**src/rtl/mc_ctrl_fsm.sv**
```systemverilog
// mc_ctrl_fsm: multi-cycle MIPS control FSM with integrated ALU decode, memory handshake and traps.
// Latency: outputs are decoded from the current state (plus mem_ready in wait states), no output register.
// Backpressure: FETCH/MEMRD/MEMWR hold while mem_ready is low; a bounded stall (MEM_TIMEOUT) traps.
//
// Ports:
//   clk, rst        clock (rising edge), asynchronous active-high reset
//   opcode, funct   instruction fields from the instruction register
//   mem_ready       memory completes the current access this cycle
//   mem_req         memory access requested (FETCH, MEMRD, MEMWR)
//   pc_write        unconditional PC load; branch: PC load if ALU zero
//   memWrite        memory write strobe; iRwrite: instruction register load
//   regWrite        register file write; regDst: 0 = rt, 1 = rd; memToReg: 0 = ALUOut, 1 = mem data
//   IorD            0 = PC address, 1 = ALUOut address
//   aluSrc_a        0 = PC, 1 = A; aluSrc_b: 00 = B, 01 = 4, 10 = SignImm, 11 = SignImm<<2
//   pc_src          00 = ALUResult, 01 = ALUOut, 10 = jump target
//   alu_cntrl       010 add, 110 sub, 000 and, 001 or, 111 slt
//   instr_done      one-cycle pulse in the last state of each instruction
//   illegal         sticky: undefined opcode/funct trapped
//   mem_err         sticky: memory wait timeout trapped
//   state_o         current state encoding (debug)
//   branch_ne       (only with CTRL_BNE_EN) branch on ALU not-zero
//
// Build option: define CTRL_BNE_EN to decode opcode 000101 as bne and add the branch_ne port;
// without it, 000101 is treated as an illegal opcode.

module mc_ctrl_fsm #(
   parameter int MEM_TIMEOUT = 15,
   parameter int ALU_CTRL_W  = 3
) (
   input  logic                  clk,
   input  logic                  rst,
   input  logic [5:0]            opcode,
   input  logic [5:0]            funct,
   input  logic                  mem_ready,
   output logic                  mem_req,
   output logic                  pc_write,
   output logic                  branch,
   output logic                  memWrite,
   output logic                  iRwrite,
   output logic                  regWrite,
   output logic                  IorD,
   output logic                  regDst,
   output logic                  memToReg,
   output logic                  aluSrc_a,
   output logic [1:0]            aluSrc_b,
   output logic [1:0]            pc_src,
   output logic [ALU_CTRL_W-1:0] alu_cntrl,
   output logic                  instr_done,
   output logic                  illegal,
   output logic                  mem_err,
`ifdef CTRL_BNE_EN
   output logic                  branch_ne,
`endif
   output logic [3:0]            state_o
);

   typedef enum logic [3:0] {
      IDLE     = 4'd0,
      FETCH    = 4'd1,
      DECODE   = 4'd2,
      MEMADR   = 4'd3,
      MEMRD    = 4'd4,
      MEMWB    = 4'd5,
      MEMWR    = 4'd6,
      RTYPE_EX = 4'd7,
      RTYPE_WB = 4'd8,
      BEQ      = 4'd9,
      ADDI_EX  = 4'd10,
      ADDI_WB  = 4'd11,
      JUMP     = 4'd12,
      TRAP     = 4'd13
`ifdef CTRL_BNE_EN
      ,
      BNE      = 4'd14
`endif
   } state_t;

   localparam logic [5:0] OP_RTYPE = 6'b000000;
   localparam logic [5:0] OP_LW    = 6'b100011;
   localparam logic [5:0] OP_SW    = 6'b101011;
   localparam logic [5:0] OP_BEQ   = 6'b000100;
   localparam logic [5:0] OP_ADDI  = 6'b001000;
   localparam logic [5:0] OP_J     = 6'b000010;
`ifdef CTRL_BNE_EN
   localparam logic [5:0] OP_BNE   = 6'b000101;
`endif

   localparam logic [5:0] FN_ADD = 6'b100000;
   localparam logic [5:0] FN_SUB = 6'b100010;
   localparam logic [5:0] FN_AND = 6'b100100;
   localparam logic [5:0] FN_OR  = 6'b100101;
   localparam logic [5:0] FN_SLT = 6'b101010;

   localparam logic [ALU_CTRL_W-1:0] ALU_ADD = ALU_CTRL_W'(3'b010);
   localparam logic [ALU_CTRL_W-1:0] ALU_SUB = ALU_CTRL_W'(3'b110);
   localparam logic [ALU_CTRL_W-1:0] ALU_AND = ALU_CTRL_W'(3'b000);
   localparam logic [ALU_CTRL_W-1:0] ALU_OR  = ALU_CTRL_W'(3'b001);
   localparam logic [ALU_CTRL_W-1:0] ALU_SLT = ALU_CTRL_W'(3'b111);

   // Wide enough to hold MEM_TIMEOUT; at least one bit so a zero timeout still elaborates.
   localparam int CNT_W = (MEM_TIMEOUT < 2) ? 1 : $clog2(MEM_TIMEOUT + 1);

   state_t             state;
   state_t             state_nxt;
   logic [CNT_W-1:0]   wait_cnt;
   logic               wait_state;
   logic               timeout;
   logic               set_illegal;
   logic               set_mem_err;
   logic               illegal_flag;
   logic               mem_err_flag;
   logic               funct_ok;
   logic [ALU_CTRL_W-1:0] rtype_alu;

   assign wait_state = (state == FETCH) || (state == MEMRD) || (state == MEMWR);

   // wait_cnt holds the stall cycles already spent in this access, so the current
   // stalled cycle is number wait_cnt+1. A ready cycle never times out.
   assign timeout = (MEM_TIMEOUT != 0) && wait_state && !mem_ready &&
                    ((int'(wait_cnt) + 1) >= MEM_TIMEOUT);

   // R-type function decode, shared by the next-state check and the ALU output.
   always_comb begin
      funct_ok  = 1'b1;
      rtype_alu = ALU_AND;
      case (funct)
         FN_ADD:  rtype_alu = ALU_ADD;
         FN_SUB:  rtype_alu = ALU_SUB;
         FN_AND:  rtype_alu = ALU_AND;
         FN_OR:   rtype_alu = ALU_OR;
         FN_SLT:  rtype_alu = ALU_SLT;
         default: funct_ok  = 1'b0;
      endcase
   end

   always_ff @(posedge clk or posedge rst) begin
      if (rst) begin
         state        <= IDLE;
         wait_cnt     <= '0;
         illegal_flag <= 1'b0;
         mem_err_flag <= 1'b0;
      end else begin
         state <= state_nxt;
         // Any state change restarts the count, so each wait state starts from zero.
         if (state_nxt != state)
            wait_cnt <= '0;
         else if (wait_state && !mem_ready && (wait_cnt != '1))
            wait_cnt <= wait_cnt + CNT_W'(1);
         if (set_illegal)
            illegal_flag <= 1'b1;
         if (set_mem_err)
            mem_err_flag <= 1'b1;
      end
   end

   // Next-state logic and trap flag requests.
   always_comb begin
      state_nxt   = state;
      set_illegal = 1'b0;
      set_mem_err = 1'b0;
      case (state)
         IDLE: state_nxt = FETCH;
         FETCH: begin
            if (mem_ready) begin
               state_nxt = DECODE;
            end else if (timeout) begin
               state_nxt   = TRAP;
               set_mem_err = 1'b1;
            end
         end
         DECODE: begin
            case (opcode)
               OP_RTYPE:     state_nxt = RTYPE_EX;
               OP_LW, OP_SW: state_nxt = MEMADR;
               OP_BEQ:       state_nxt = BEQ;
               OP_ADDI:      state_nxt = ADDI_EX;
               OP_J:         state_nxt = JUMP;
`ifdef CTRL_BNE_EN
               OP_BNE:       state_nxt = BNE;
`endif
               default: begin
                  state_nxt   = TRAP;
                  set_illegal = 1'b1;
               end
            endcase
         end
         // Only lw and sw reach MEMADR, so anything other than lw is a store.
         MEMADR: state_nxt = (opcode == OP_LW) ? MEMRD : MEMWR;
         MEMRD: begin
            if (mem_ready) begin
               state_nxt = MEMWB;
            end else if (timeout) begin
               state_nxt   = TRAP;
               set_mem_err = 1'b1;
            end
         end
         MEMWB: state_nxt = FETCH;
         MEMWR: begin
            if (mem_ready) begin
               state_nxt = FETCH;
            end else if (timeout) begin
               state_nxt   = TRAP;
               set_mem_err = 1'b1;
            end
         end
         RTYPE_EX: begin
            if (funct_ok) begin
               state_nxt = RTYPE_WB;
            end else begin
               state_nxt   = TRAP;
               set_illegal = 1'b1;
            end
         end
         RTYPE_WB: state_nxt = FETCH;
         BEQ:      state_nxt = FETCH;
`ifdef CTRL_BNE_EN
         BNE:      state_nxt = FETCH;
`endif
         ADDI_EX:  state_nxt = ADDI_WB;
         ADDI_WB:  state_nxt = FETCH;
         JUMP:     state_nxt = FETCH;
         TRAP:     state_nxt = TRAP;
         default:  state_nxt = IDLE;
      endcase
   end

   // Output decode. Everything defaults to 0; with the asynchronous reset forcing IDLE,
   // mem_req and the write strobes drop as soon as rst rises.
   always_comb begin
      mem_req    = 1'b0;
      pc_write   = 1'b0;
      branch     = 1'b0;
      memWrite   = 1'b0;
      iRwrite    = 1'b0;
      regWrite   = 1'b0;
      IorD       = 1'b0;
      regDst     = 1'b0;
      memToReg   = 1'b0;
      aluSrc_a   = 1'b0;
      aluSrc_b   = 2'b00;
      pc_src     = 2'b00;
      alu_cntrl  = '0;
      instr_done = 1'b0;
`ifdef CTRL_BNE_EN
      branch_ne  = 1'b0;
`endif
      case (state)
         FETCH: begin
            mem_req   = 1'b1;
            aluSrc_b  = 2'b01;
            alu_cntrl = ALU_ADD;
            // IR and PC load only in the cycle the fetch completes.
            iRwrite   = mem_ready;
            pc_write  = mem_ready;
         end
         DECODE: begin
            aluSrc_b  = 2'b11;
            alu_cntrl = ALU_ADD;
         end
         MEMADR: begin
            aluSrc_a  = 1'b1;
            aluSrc_b  = 2'b10;
            alu_cntrl = ALU_ADD;
         end
         MEMRD: begin
            mem_req = 1'b1;
            IorD    = 1'b1;
         end
         MEMWB: begin
            regWrite   = 1'b1;
            memToReg   = 1'b1;
            instr_done = 1'b1;
         end
         MEMWR: begin
            mem_req    = 1'b1;
            IorD       = 1'b1;
            memWrite   = 1'b1;
            instr_done = mem_ready;
         end
         RTYPE_EX: begin
            aluSrc_a  = 1'b1;
            alu_cntrl = rtype_alu;
         end
         RTYPE_WB: begin
            regWrite   = 1'b1;
            regDst     = 1'b1;
            instr_done = 1'b1;
         end
         BEQ: begin
            aluSrc_a   = 1'b1;
            alu_cntrl  = ALU_SUB;
            branch     = 1'b1;
            pc_src     = 2'b01;
            instr_done = 1'b1;
         end
`ifdef CTRL_BNE_EN
         BNE: begin
            aluSrc_a   = 1'b1;
            alu_cntrl  = ALU_SUB;
            branch     = 1'b1;
            branch_ne  = 1'b1;
            pc_src     = 2'b01;
            instr_done = 1'b1;
         end
`endif
         ADDI_EX: begin
            aluSrc_a  = 1'b1;
            aluSrc_b  = 2'b10;
            alu_cntrl = ALU_ADD;
         end
         ADDI_WB: begin
            regWrite   = 1'b1;
            instr_done = 1'b1;
         end
         JUMP: begin
            pc_write   = 1'b1;
            pc_src     = 2'b10;
            instr_done = 1'b1;
         end
         default: ;
      endcase
   end

   assign illegal = illegal_flag;
   assign mem_err = mem_err_flag;
   assign state_o = state;

endmodule

```
**config.mk**
```make
export PLATFORM = asap7
export DESIGN_NAME = mc_ctrl_fsm
export DESIGN_NICKNAME = d
export VERILOG_FILES = /design/src/rtl/mc_ctrl_fsm.sv
export SDC_FILE = /design/constraint.sdc
export NUM_CORES = 1
export LEC_CHECK = 0
export CORE_MARGIN = 1
export CORE_UTILIZATION = 45
export CORNER = TC
export CTS_CLUSTER_SIZE = 25
export DETAILED_ROUTE_END_ITERATION = 8
export DONT_BUFFER_PORTS = 1
export PLACE_DENSITY = 0.58
export SLEW_MARGIN = 30
export SYNTH_ARGS = -nofsm -noshare
export SYNTH_HDL_FRONTEND = slang
export SYNTH_SLANG_ARGS = --single-unit
```
**constraint.sdc**
```tcl
# times in ps, capacitances in fF
create_clock -name clk -period 325 [get_ports clk]
set_input_delay 65 -clock clk [delete_from_list [all_inputs] [get_ports clk]]
set_output_delay 65 -clock clk [all_outputs]
set_load 1 [all_outputs]
```
* Word level (Yosys, flattened, before mapping) *
Cells that the tools add are included.

cells by class
  add/sub/neg operators = 2
  reduce and logical (&&, ||, !) cells = 20
  magnitude comparators = 1
  muxes and demuxes = 32
  equal/unequal tests = 25

operator list
  cell                   number
  $eq A6 B6 Y1 const B   7
  $pmux W4 S9            1
  $eq A4 B4 Y1 const B   6
  $mux W4                6
  $pmux W4 S5            1
  $eq A4 B3 Y1 const B   4
  $mux W1                15
  $pmux W3 S4            1
  $reduce_or A6 Y1       2
  $reduce_or A5 Y1       2
  $pmux W3 S3            1
  $eq A4 B2 Y1 const B   2
  $reduce_or A4 Y1       2
  $eq A6 B2 Y1 const B   1
  $eq A6 B3 Y1 const B   1
  $eq A6 B4 Y1 const B   1
  $logic_not A6 Y1       1
  $pmux W1 S2            3
  $pmux W2 S3            1
  $reduce_or A2 Y1       3
  $reduce_or A3 Y1       2
  $add A4 B1 Y5 const B  1
  $ge A5 B4 Y1 const B   1
  $add A4 B1 Y4 const B  1
  other kinds (11)       14

word-level totals
  logic and storage cells = 84
  flip-flop bits (word level) = 10
  output and inout port bits = 24
  input port bits = 15

* Logic depth before layout (Yosys ltp) *
Gate-level depths: netlist (run 1).

  word-level depth = 10
  depth in mapped cells = 8
  gate-level depth less buffers = 7

* Least setup slack after synthesis (run 1) *
OpenSTA, ideal clock, no wires.

  path kind = register -> register
  start = register state[3] (netlist: state_o[3])
  end = register wait_cnt[2]
  period minus slack after synthesis = 306.0 ps
  setup slack = 19.0 ps
  required time = 303.2 ps
  stages on the path, launching flop included = 9
  buffers on the path = 1
  arrival = 284.3 ps
  setup time = 21.8 ps
  cell sequence = DFFASRHQNx1 -> BUFx3 -> NAND2x1 -> OR3x1 -> OA21x2 -> NAND2x1 -> AO21x1 -> AO221x2 -> AND4x2

on the way
  cells in the longest elaborated chain, start to end = 10
  elaborated cells on any way between the ends = 28
  classes of those cells = eq/ne: 14; mux: 6; reduce/logical: 8

RTL lines
  item                                                  RTL line       text
  from (decl)                                           103            state_t state;
  from (signal assigned)                                143            state <= state_nxt;
  $eq A4 B1 Y1 / $eq A4 B3 Y1 (equally long branches)   115, 161
  $logic_or A1 B1 Y1 (2 in series)                      115            assign wait_state = (state == FETCH) || (state == MEMRD) || (state == MEMWR);
  $logic_and A1 B1 Y1                                   119, 147
  $logic_and A1 B1 Y1                                   119            assign timeout = (MEM_TIMEOUT != 0) && wait_state && !mem_ready &&
  $mux W4                                               166, 192, 201
  $mux W4 (on tied branches)                            164, 190, 199
  $pmux W4 S9                                           161            case (state)
  $ne A4 B4 Y1                                          145            if (state_nxt != state)
  $mux W4 / $reduce_bool A2 Y1 (equally long branches)  --
  to (signal assigned)                                  148            wait_cnt <= wait_cnt + CNT_W'(1);
  to (decl)                                             105            logic [CNT_W-1:0] wait_cnt;

Parallel ways exist; a longest one is shown, timed or not.
A chain may end at the register's enable or synchronous reset.

* Final worst setup path (run 1) *
  start = register state[2] (netlist: state_o[2])
  end = register wait_cnt[2]

Same word-level chain as after synthesis.

==> results of run 1 <==
cell families (layout without fill, tap and decap cells):
family,after synthesis,count (layout),share of synthesized area
XOR/XNOR,7,7,0.0688
AND/OR/NAND/NOR,64,64,0.387
other,1,10,0.00265
buffers and inverters,20,35,0.0768
AO/OA/AOI/OAI,36,36,0.236
flip-flops,10,10,0.229
through the flow:
stage	worst slack, ps	hold WS (ps)
after global routing	0.995	24.7
after CTS	2.03	25.0
after floorplan	19.0	53.8
final	7.48	25.6
after detailed placement	5.18	56.3
after global placement	6.25	55.9
worst register-to-register path: cells and delay by family, from the launching register on:
family             cells  stage delay, ps
DFF                    1              80
AOI/OAI and AO/OA      2              57
and+or+nand+nor        5             163
worst min path at each step:
stage | slack, ps | startpoint | cells past startpoint | end
after floorplan | 54 | mem_err | 1 | mem_err
after CTS | 25 | rst | 1 | illegal
final | 26 | rst | 1 | illegal
after detailed placement | 56 | mem_err | 1 | mem_err
after global routing | 25 | rst | 1 | mem_err
after global placement | 56 | mem_err | 1 | mem_err
layer usage:
layer / vias to the layer above / track usage / part of all wire
M3: 81 / 0.139 / 0.48
M5: 0 / 0.0198 / 0.046
M7: - / 0 / 0
M4: 22 / 0.0409 / 0.10
M1: 524 / - / -
M2: 716 / 0.142 / 0.37
M6: 0 / 0 / 0
flip-flops by register name, indices dropped and copies added, names as in the netlist:
name      flops
wait_cnt      4
mem_err       1
state_o       4
illegal       1
cell usage after synthesis (3+ instances only):
library cell             number
OR2x2_ASAP7_75t_R             4
AO21x1_ASAP7_75t_R           12
NAND2x1_ASAP7_75t_R           8
NOR2x1_ASAP7_75t_R            6
OA21x2_ASAP7_75t_R            8
AND3x1_ASAP7_75t_R           10
XOR2x2_ASAP7_75t_R            3
AND2x2_ASAP7_75t_R           12
AO32x1_ASAP7_75t_R            5
OAI21x1_ASAP7_75t_R           3
INVx1_ASAP7_75t_R            11
XNOR2x2_ASAP7_75t_R           3
INVx2_ASAP7_75t_R             3
DFFASRHQNx1_ASAP7_75t_R      10
OR3x1_ASAP7_75t_R             7
OA211x2_ASAP7_75t_R           3
what timing repair did:
action / in CTS / in global routing
setup buffers: 0 / 3
pin swaps: 0 / 1
endpoints found under the setup margin: 1 / 2
resized for setup: 1 / 4
layout make-up:
cell class | count | share of cell area
Sequential cell | 10 | 0.193
Timing Repair Buffer | 18 | 0.0859
Tap cell | 44 | 0.0652
Clock buffer | 3 | 0.0111
Multi-Input combinational cell | 107 | 0.589
Inverter | 14 | 0.0341
Tie cell | 10 | 0.0222
where the power goes:
| part | switching (uW) | internal [uW] | leakage (uW) | total [uW] |
|---|---|---|---|---|
| combinational | 148 | 151 | 0.0140 | 298 |
| sequential | 10.7 | 46.1 | 0.00166 | 56.8 |
| clock | 11.1 | 9.49 | 0.000205 | 20.6 |
| total | 169 | 206 | 0.0158 | 376 |
==> results.yml, run 1 <==
setup_path:
  critPathLaunchType: "flop"
  setup.reg_to_reg.worst_slack_ps: 7
  crit_arrival_ps: 338
  path_depth: 7
  path_max_fanout: 5
  worst-r2r-cell-count: 7
  reg2reg_end: "wait_cnt[2]"
  cp_slowest_cell: "DFFASRHQNx1_ASAP7_75t_R"
  cp.required_ps: 345
  crit_end: "wait_cnt[2]"
  r2r_start: "state_o[2]"
  cp.buffers_inverters: 0
  worstPathCellList: "AND2x4 -> AND3x2 -> OA211x2 -> OR3x2 -> AND5x1 -> AO221x2 -> AND4x2"
  timing.critical_path.from: "state_o[2]"
  endpoint_kind: "flop"
  path_delay_family: "simple AND/OR/NAND/NOR gates"
  slowest_delay_ps: 80
  critical_path_class: "flop to flop"
clocking:
  clkLatencyLatePin_ps: 38
  cts-root-buf: "BUFx2_ASAP7_75t_R"
  maximum_level_of_the_cts_h_tree: 1
  cts_buffer_count: 3
  holdBufCountCts: 0
  tritoncts_sink_count: 10
  cts_tree: "built"
  clockBufferDepth: 2
  cts.reportedPaths.clkPinSlew_ps: 18
place:
  place.detailed.instances: 200
  placement.io_buffers: 0
  postPlaceCellArea_um2: 19.0
  routabilityCongestion: 0.498
  dp.final_hpwl_um: 311
sta:
  tightestPinTransition_ps: 87.6
  slew_viol_final: 0
  finalClockSkew_ps: 2.47
  tns_ps: 0
  slew_headroom: 0.726
  report.final.setup_viol: 0
  crit_share_post_route: 0.977
  max_clock_freq_mhz: 3150
  setup_repair_after_global_routing_missed_its_margin: "no"
  fin_crit_ps: 318
  hold_viol: 0
floorplanning:
  fp.coreArea_um2: 35.6
  fp.dieW_um: 8.06
  die-area_um2: 64.9
  initial_utilization: 0.464
  boundaryPins: 39
  die-height_um: 8.06
  fp-row-count: 22
grt:
  first_pass_grt_wire_length_um: 585
  globalRouteOverflowTotal: 0
  vias_in_the_first_global_route: 1243
  grt_start_max_net_pins: 13
  overall_fraction_of_global_route_tracks_in_use: 0.0699
logic_synthesis:
  yosys_most_used_dff: "DFFASRHQNx1_ASAP7_75t_R"
  yosys_warnings: 1
  yosysSeqAreaShare: 0.229
  synth_largest_area_cell: "DFFASRHQNx1_ASAP7_75t_R"
  syn-mean-instance-area_um2: 0.120
  netlist_area_um2: 16.5
  yosys.cell_types.count: 38
  synth.ff_latch_count: 10
  asyncSetResetFlopFracSynth: 1.00
  synth_cells: 138
  synthTopCellsByArea: "DFFASRHQNx1_ASAP7_75t_R (23%), AND2x2_ASAP7_75t_R (6.4%), AO21x1_ASAP7_75t_R (6.4%)"
  synth_top_area_frac: 0.229
drt:
  detailedRoute.firstPassIterationCount: 2
  wl_m4_um: 38
  drc_errors: 0
  wl_m2_um: 137
  dr.first_iter.drc_count: 22
  routedWlPerCell_um: 1.81
  detail_route.wirelength_um: 373
  detail-route-antenna-nets: 0
  avgViaCountPerCell: 6.52
  vias: 1343
  m3_wirelength_um: 180
flow_run:
  max_cap_viol_count: 0
power:
  leakagePower_uw: 0.0158
  vdd_drop_max_v: 0.00450
  p_per_area_nw_per_um2: 19100
  totalPowerFinal_uw: 376
final_layout:
  multi_input_comb_area_um2: 11.6
  area_growth_syn_to_layout_pct: 19.2
  antenna_cells_inserted: 0
  drive_above_1_share: 0.426
  num-nets-final: 179
  mostFrequentLayoutCell: "BUFx3_ASAP7_75t_R"
  postLayoutCellArea_um2: 19.7
  n_fill_cell: 217
  post-route-util: 0.553
  seq_area_um2: 3.79
  layout_common_cells: "BUFx3_ASAP7_75t_R (16), AO21x1_ASAP7_75t_R (12), AND2x2_ASAP7_75t_R (11)"
  fin_cells: 206
run_status:
  run_status: "finished, final reports clean"
worst_hold_path:
  hold_class: "input port to asynchronous set/reset pin"
(Power assumes the default switching activity.)
==> inputs of run 2 (changes only) <==
BUFFER_PORTS_ARGS = -buffer_cell BUFx4_ASAP7_75t_R   (was default)
DONT_BUFFER_PORTS = default   (was 1)
PLACE_DENSITY = 0.68   (was 0.58)
SLEW_MARGIN = default   (was 30)
==> results.yml, run 2 (synthesis gave the netlist of run 1 again) <==
clocking:
  cts-root-buf: "BUFx2_ASAP7_75t_R"
  cts_buffer_count: 3
  clockBufferDepth: 2
  cts_tree: "built"
  cts.reportedPaths.clkPinSlew_ps: 19
  maximum_level_of_the_cts_h_tree: 1
  tritoncts_sink_count: 10
  holdBufCountCts: 0
  clkLatencyLatePin_ps: 39
grt:
  first_pass_grt_wire_length_um: 665
  vias_in_the_first_global_route: 1516
  overall_fraction_of_global_route_tracks_in_use: 0.0767
  grt_start_max_net_pins: 11
  globalRouteOverflowTotal: 0
final_layout:
  post-route-util: 0.687
  num-nets-final: 225
  area_growth_syn_to_layout_pct: 48.0
  drive_above_1_share: 0.543
  antenna_cells_inserted: 0
  mostFrequentLayoutCell: "BUFx4_ASAP7_75t_R"
  postLayoutCellArea_um2: 24.5
  layout_common_cells: "BUFx4_ASAP7_75t_R (36), BUFx3_ASAP7_75t_R (21), AO21x1_ASAP7_75t_R (12)"
floorplanning:
  fp-row-count: 22
  fp.dieW_um: 8.06
  die-area_um2: 64.9
  fp.coreArea_um2: 35.6
  boundaryPins: 39
  die-height_um: 8.06
  initial_utilization: 0.464
place:
  place_worst_setup_slack_ps: 7.71
  dp.final_hpwl_um: 324
  placement.io_buffers: 38
  routabilityCongestion: 0.500
  postPlaceCellArea_um2: 22.9
drt:
  vias: 1590
  avgViaCountPerCell: 6.31
  drc_errors: 0
  routedWlPerCell_um: 1.58
  detail-route-antenna-nets: 0
  detailedRoute.firstPassIterationCount: 2
  detail_route.wirelength_um: 399
  dr.first_iter.drc_count: 24
sta:
  fin_ws_ps: -0.0417
  crit_share_post_route: 1.00
  setup_repair_after_global_routing_missed_its_margin: "yes"
  slew_viol_final: 0
  fin_crit_ps: 325
  report.final.setup_viol: 1
  tightestPinTransition_ps: 85.4
  slew_headroom: 0.733
  hold_viol: 0
  max_clock_freq_mhz: 3080
  finalHoldWorstSlack_ps: 49.1
  finalClockSkew_ps: 2.96
power:
  vdd_drop_max_v: 0.00455
  sw_frac_of_total: 0.403
  p_per_area_nw_per_um2: 19000
  totalPowerFinal_uw: 464
  comb_power_share: 0.834
  total_switching_power_uw: 187
  clock_power_share: 0.045
  internal_power_uw: 277
  leakagePower_uw: 0.0235
  seq_power_share: 0.121
setup_path:
  crit_arrival_ps: 345
  critical_path_class: "flop to flop"
  cp.required_ps: 345
  r2r_start: "state_o[2]"
  endpoint_kind: "flop"
  path_max_fanout: 4
  timing.critical_path.from: "state_o[2]"
  critPathLaunchType: "flop"
worst_hold_path:
  hold_class: "input port to asynchronous set/reset pin"
run_status:
  run_status: "finished with violations"
  failing_checks: "setup timing"
flow_run:
  max_cap_viol_count: 0
==> run 2: changes by cell type in the layout (fill, tap and decap cells not counted) <==
cell / before / now
AND3x1_ASAP7_75t_R: 9 / 10
AND2x2_ASAP7_75t_R: 11 / 9
INVx1_ASAP7_75t_R: 10 / 11
AND3x4_ASAP7_75t_R: 1 / 0
AND2x4_ASAP7_75t_R: 3 / 5
INVx2_ASAP7_75t_R: 4 / 3
BUFx3_ASAP7_75t_R: 16 / 21
BUFx4f_ASAP7_75t_R: 0 / 2
BUFx6f_ASAP7_75t_R: 2 / 5
BUFx4_ASAP7_75t_R: 0 / 36
==> run 2: what timing repair did <==
action	in CTS	in global routing
hold endpoints to repair	0	0
pin swaps	1	2
resized for setup	10	2
setup endpoints to repair	4	8
setup buffers	8	2
==> run 2: worst paths after layout <==
path,to,slack [ps],cells past startpoint
setup / recovery,wait_cnt[2],-0.04,8
hold / removal,state_o[2],49,2
setup reg to reg,wait_cnt[2],-0.04,8
hold reg to reg,mem_err,55,1
max in group asynchronous,wait_cnt[1],254,2
min in group clk,mem_err,55,1
==> run 2: through the flow <==
stage / cells / setup TNS [ps]
final: 252 / -0.0417
after global routing: 252 / -34.0
after CTS: 250 / 0
after detailed placement: 239 / 0
after global placement: 239 / 0
after floorplan: 147 / 0
==> run 2: cell type report <==
cell class | count | area, um^2
Multi-Input combinational cell | 107 | 11.6
Fill cell | 208 | 11.2
Timing Repair Buffer | 64 | 6.47
Sequential cell | 10 | 3.79
Tap cell | 44 | 1.28
Inverter | 14 | 0.656
Tie cell | 10 | 0.437
Clock buffer | 3 | 0.219
==> run 2: critical path, stage by stage (launching register included) <==
cell	delay (ps)
DFFASRHQNx1_ASAP7_75t_R	73
BUFx3_ASAP7_75t_R	26
AND2x4_ASAP7_75t_R	18
AND3x2_ASAP7_75t_R	34
OA211x2_ASAP7_75t_R	29
OR3x2_ASAP7_75t_R	22
AND5x1_ASAP7_75t_R	41
AO221x2_ASAP7_75t_R	27
AND4x2_ASAP7_75t_R	34
==> run 2: metal layers <==
metal	routed length (um)	track usage	vias to the layer above
M7	0	0	-
M6	0	0	0
M5	18	0.0238	0
M4	38	0.0227	24
M3	207	0.166	113
M2	135	0.159	838
M1	-	-	615
==> run 2: power groups by stage <==
| stage | Clock, uW | Sequential (uW) | Combinational (uW) |
|---|---|---|---|
| 6_report | 21.0 | 56.1 | 387 |
| 5_1_grt | 22.4 | 56.9 | 401 |
| 4_1_cts | 21.5 | 56.6 | 382 |
| 3_5_place_dp | 0 | 59.4 | 344 |
| 3_3_place_gp | 0 | 58.9 | 345 |
| 2_1_floorplan | 0 | 56.2 | 240 |
==> inputs of run 3 (changes only) <==
ABC_AREA = 1   (was default)
PLACE_DENSITY = 0.66   (was 0.68)
==> results.yml, run 3 <==
sta:
  crit_share_post_route: 1.02
  fin_ws_ps: -6.58
  fin_crit_ps: 332
  tightestPinTransition_ps: 85.0
  report.final.setup_viol: 2
  slew_viol_final: 0
  hold_viol: 0
  finalClockSkew_ps: 2.39
  tns_ps: -11.9
  slew_headroom: 0.734
  setup_repair_after_global_routing_missed_its_margin: "yes"
  max_clock_freq_mhz: 3020
drt:
  wl_m2_um: 176
  m3_wirelength_um: 254
  vias: 1704
  dr.first_iter.drc_count: 19
  detailedRoute.firstPassIterationCount: 2
  detail_route.wirelength_um: 474
  wl_m4_um: 34
  routedWlPerCell_um: 1.61
  detail-route-antenna-nets: 0
  drc_errors: 0
  avgViaCountPerCell: 5.80
floorplanning:
  fp.coreArea_um2: 42.3
  initial_utilization: 0.464
  die-height_um: 8.60
  boundaryPins: 39
  die-area_um2: 74.0
  fp.dieW_um: 8.60
  fp-row-count: 24
grt:
  vias_in_the_first_global_route: 1668
  first_pass_grt_wire_length_um: 766
  grt_start_max_net_pins: 11
  globalRouteOverflowTotal: 0
  overall_fraction_of_global_route_tracks_in_use: 0.0798
run_status:
  run_status: "finished with violations"
  failing_checks: "setup timing"
logic_synthesis:
  syn-mean-instance-area_um2: 0.120
  synth_top_area_frac: 0.193
  asyncSetResetFlopFracSynth: 1.00
  synth_largest_area_cell: "DFFASRHQNx1_ASAP7_75t_R"
  synthTopCellsByArea: "DFFASRHQNx1_ASAP7_75t_R (19%), NAND2x1_ASAP7_75t_R (11%), NOR2x1_ASAP7_75t_R (9.8%)"
  yosys.cell_types.count: 31
  yosys_most_used_dff: "DFFASRHQNx1_ASAP7_75t_R"
  netlist_area_um2: 19.6
  synth_cells: 164
  yosys_warnings: 1
  synth_top_cells_by_count: "NAND2x1_ASAP7_75t_R (24), NOR2x1_ASAP7_75t_R (22), INVx1_ASAP7_75t_R (19)"
  yosysSeqAreaShare: 0.193
  synth_most_common_cell: "NAND2x1_ASAP7_75t_R"
  synth.ff_latch_count: 10
final_layout:
  layout_common_cells: "BUFx4_ASAP7_75t_R (34), BUFx3_ASAP7_75t_R (26), NAND2x1_ASAP7_75t_R (22)"
  drive_above_1_share: 0.500
  area_growth_syn_to_layout_pct: 49.0
  antenna_cells_inserted: 0
  fin_cells: 294
  num-nets-final: 262
  post-route-util: 0.691
  postLayoutCellArea_um2: 29.2
  mostFrequentLayoutCell: "BUFx4_ASAP7_75t_R"
setup_path:
  critPathLaunchType: "flop"
  path_max_fanout: 5
  critical_path_class: "flop to primary output"
  cp.required_ps: 260
  crit_arrival_ps: 267
  endpoint_kind: "primary output"
power:
  p_per_area_nw_per_um2: 19100
  vdd_drop_max_v: 0.00517
  leakagePower_uw: 0.0281
clocking:
  clkLatencyLatePin_ps: 39
  cts_buffer_count: 3
  cts.reportedPaths.clkPinSlew_ps: 21
  tritoncts_sink_count: 10
  cts_tree: "built"
  cts-root-buf: "BUFx2_ASAP7_75t_R"
  clockBufferDepth: 2
  maximum_level_of_the_cts_h_tree: 1
place:
  postPlaceCellArea_um2: 25.5
  place_worst_setup_slack_ps: 18.3
  placement.io_buffers: 38
  dp.final_hpwl_um: 374
  routabilityCongestion: 0.515
  place.detailed.instances: 263
flow_run:
  max_cap_viol_count: 0
worst_hold_path:
  hold_class: "input port to asynchronous set/reset pin"
[run 3: layer usage]
layer / track usage / part of all wire / up-vias
M7: 0 / 0 / -
M6: 0 / 0 / 0
M5: 0.0167 / 0.019 / 0
M4: 0.0159 / 0.072 / 16
M3: 0.179 / 0.54 / 99
M2: 0.169 / 0.37 / 918
M1: - / - / 671
[run 3: report_power, final]
| part | switching, uW | leakage [uW] | internal (uW) |
|---|---|---|---|
| registers | 5.54 | 0.00165 | 44.7 |
| logic | 241 | 0.0260 | 236 |
| clock network | 12.9 | 0.000443 | 19.7 |
[run 3: layout make-up]
cell class / instances / area (um^2)
sequential: 10 / 3.79
tie: 10 / 0.437
clock buffer: 4 / 0.394
timing repair buffer: 73 / 7.52
fill: 226 / 13.1
inverter: 25 / 1.40
multi-input combinational: 124 / 14.3
tap: 48 / 1.40
[run 3: what timing repair did]
item | 4_1_cts | 5_1_grt
resized for setup | 15 | 4
pin swaps | 11 | 8
endpoints found under the setup margin | 3 | 3
setup buffers | 22 | 5
hold buffers | 0 | 0
[run 3: path summary, 6_finish.rpt]
path                       slack, ps          end       start  cells after the start
max                               -7   instr_done  state_o[1]                      7
min in group clk                  55      mem_err     mem_err                      1
min                               48      mem_err         rst                      2
max reg2reg                        9  wait_cnt[0]  state_o[3]                     11
max in group asynchronous        256   state_o[1]         rst                      2
min reg2reg                       55      mem_err     mem_err                      1
[run 3: worst max-delay path: stages, from the launching register on]
cell                     delay [ps]
DFFASRHQNx1_ASAP7_75t_R          62
BUFx6f_ASAP7_75t_R               28
AND2x4_ASAP7_75t_R               21
OR2x2_ASAP7_75t_R                21
AO21x1_ASAP7_75t_R               23
OR3x1_ASAP7_75t_R                29
AO21x1_ASAP7_75t_R               24
BUFx4f_ASAP7_75t_R               19
[run 3: cell families after synthesis]
kind of cell | count (synthesis) | share of synthesized area
compound gates | 25 | 0.146
xor+xnor | 5 | 0.0409
buf+inv | 29 | 0.0966
flops | 10 | 0.193
other cells | 1 | 0.00223
simple gates | 94 | 0.522
[run 3: stage by stage]
| step | hold WS, ps | total power, uW |
|---|---|---|
| finish | 47.8 | 559 |
| global route | 48.6 | 578 |
| CTS | 48.5 | 541 |
| detailed placement | 56.3 | 427 |
| global placement | 55.9 | 426 |
| floorplan | 53.9 | 332 |
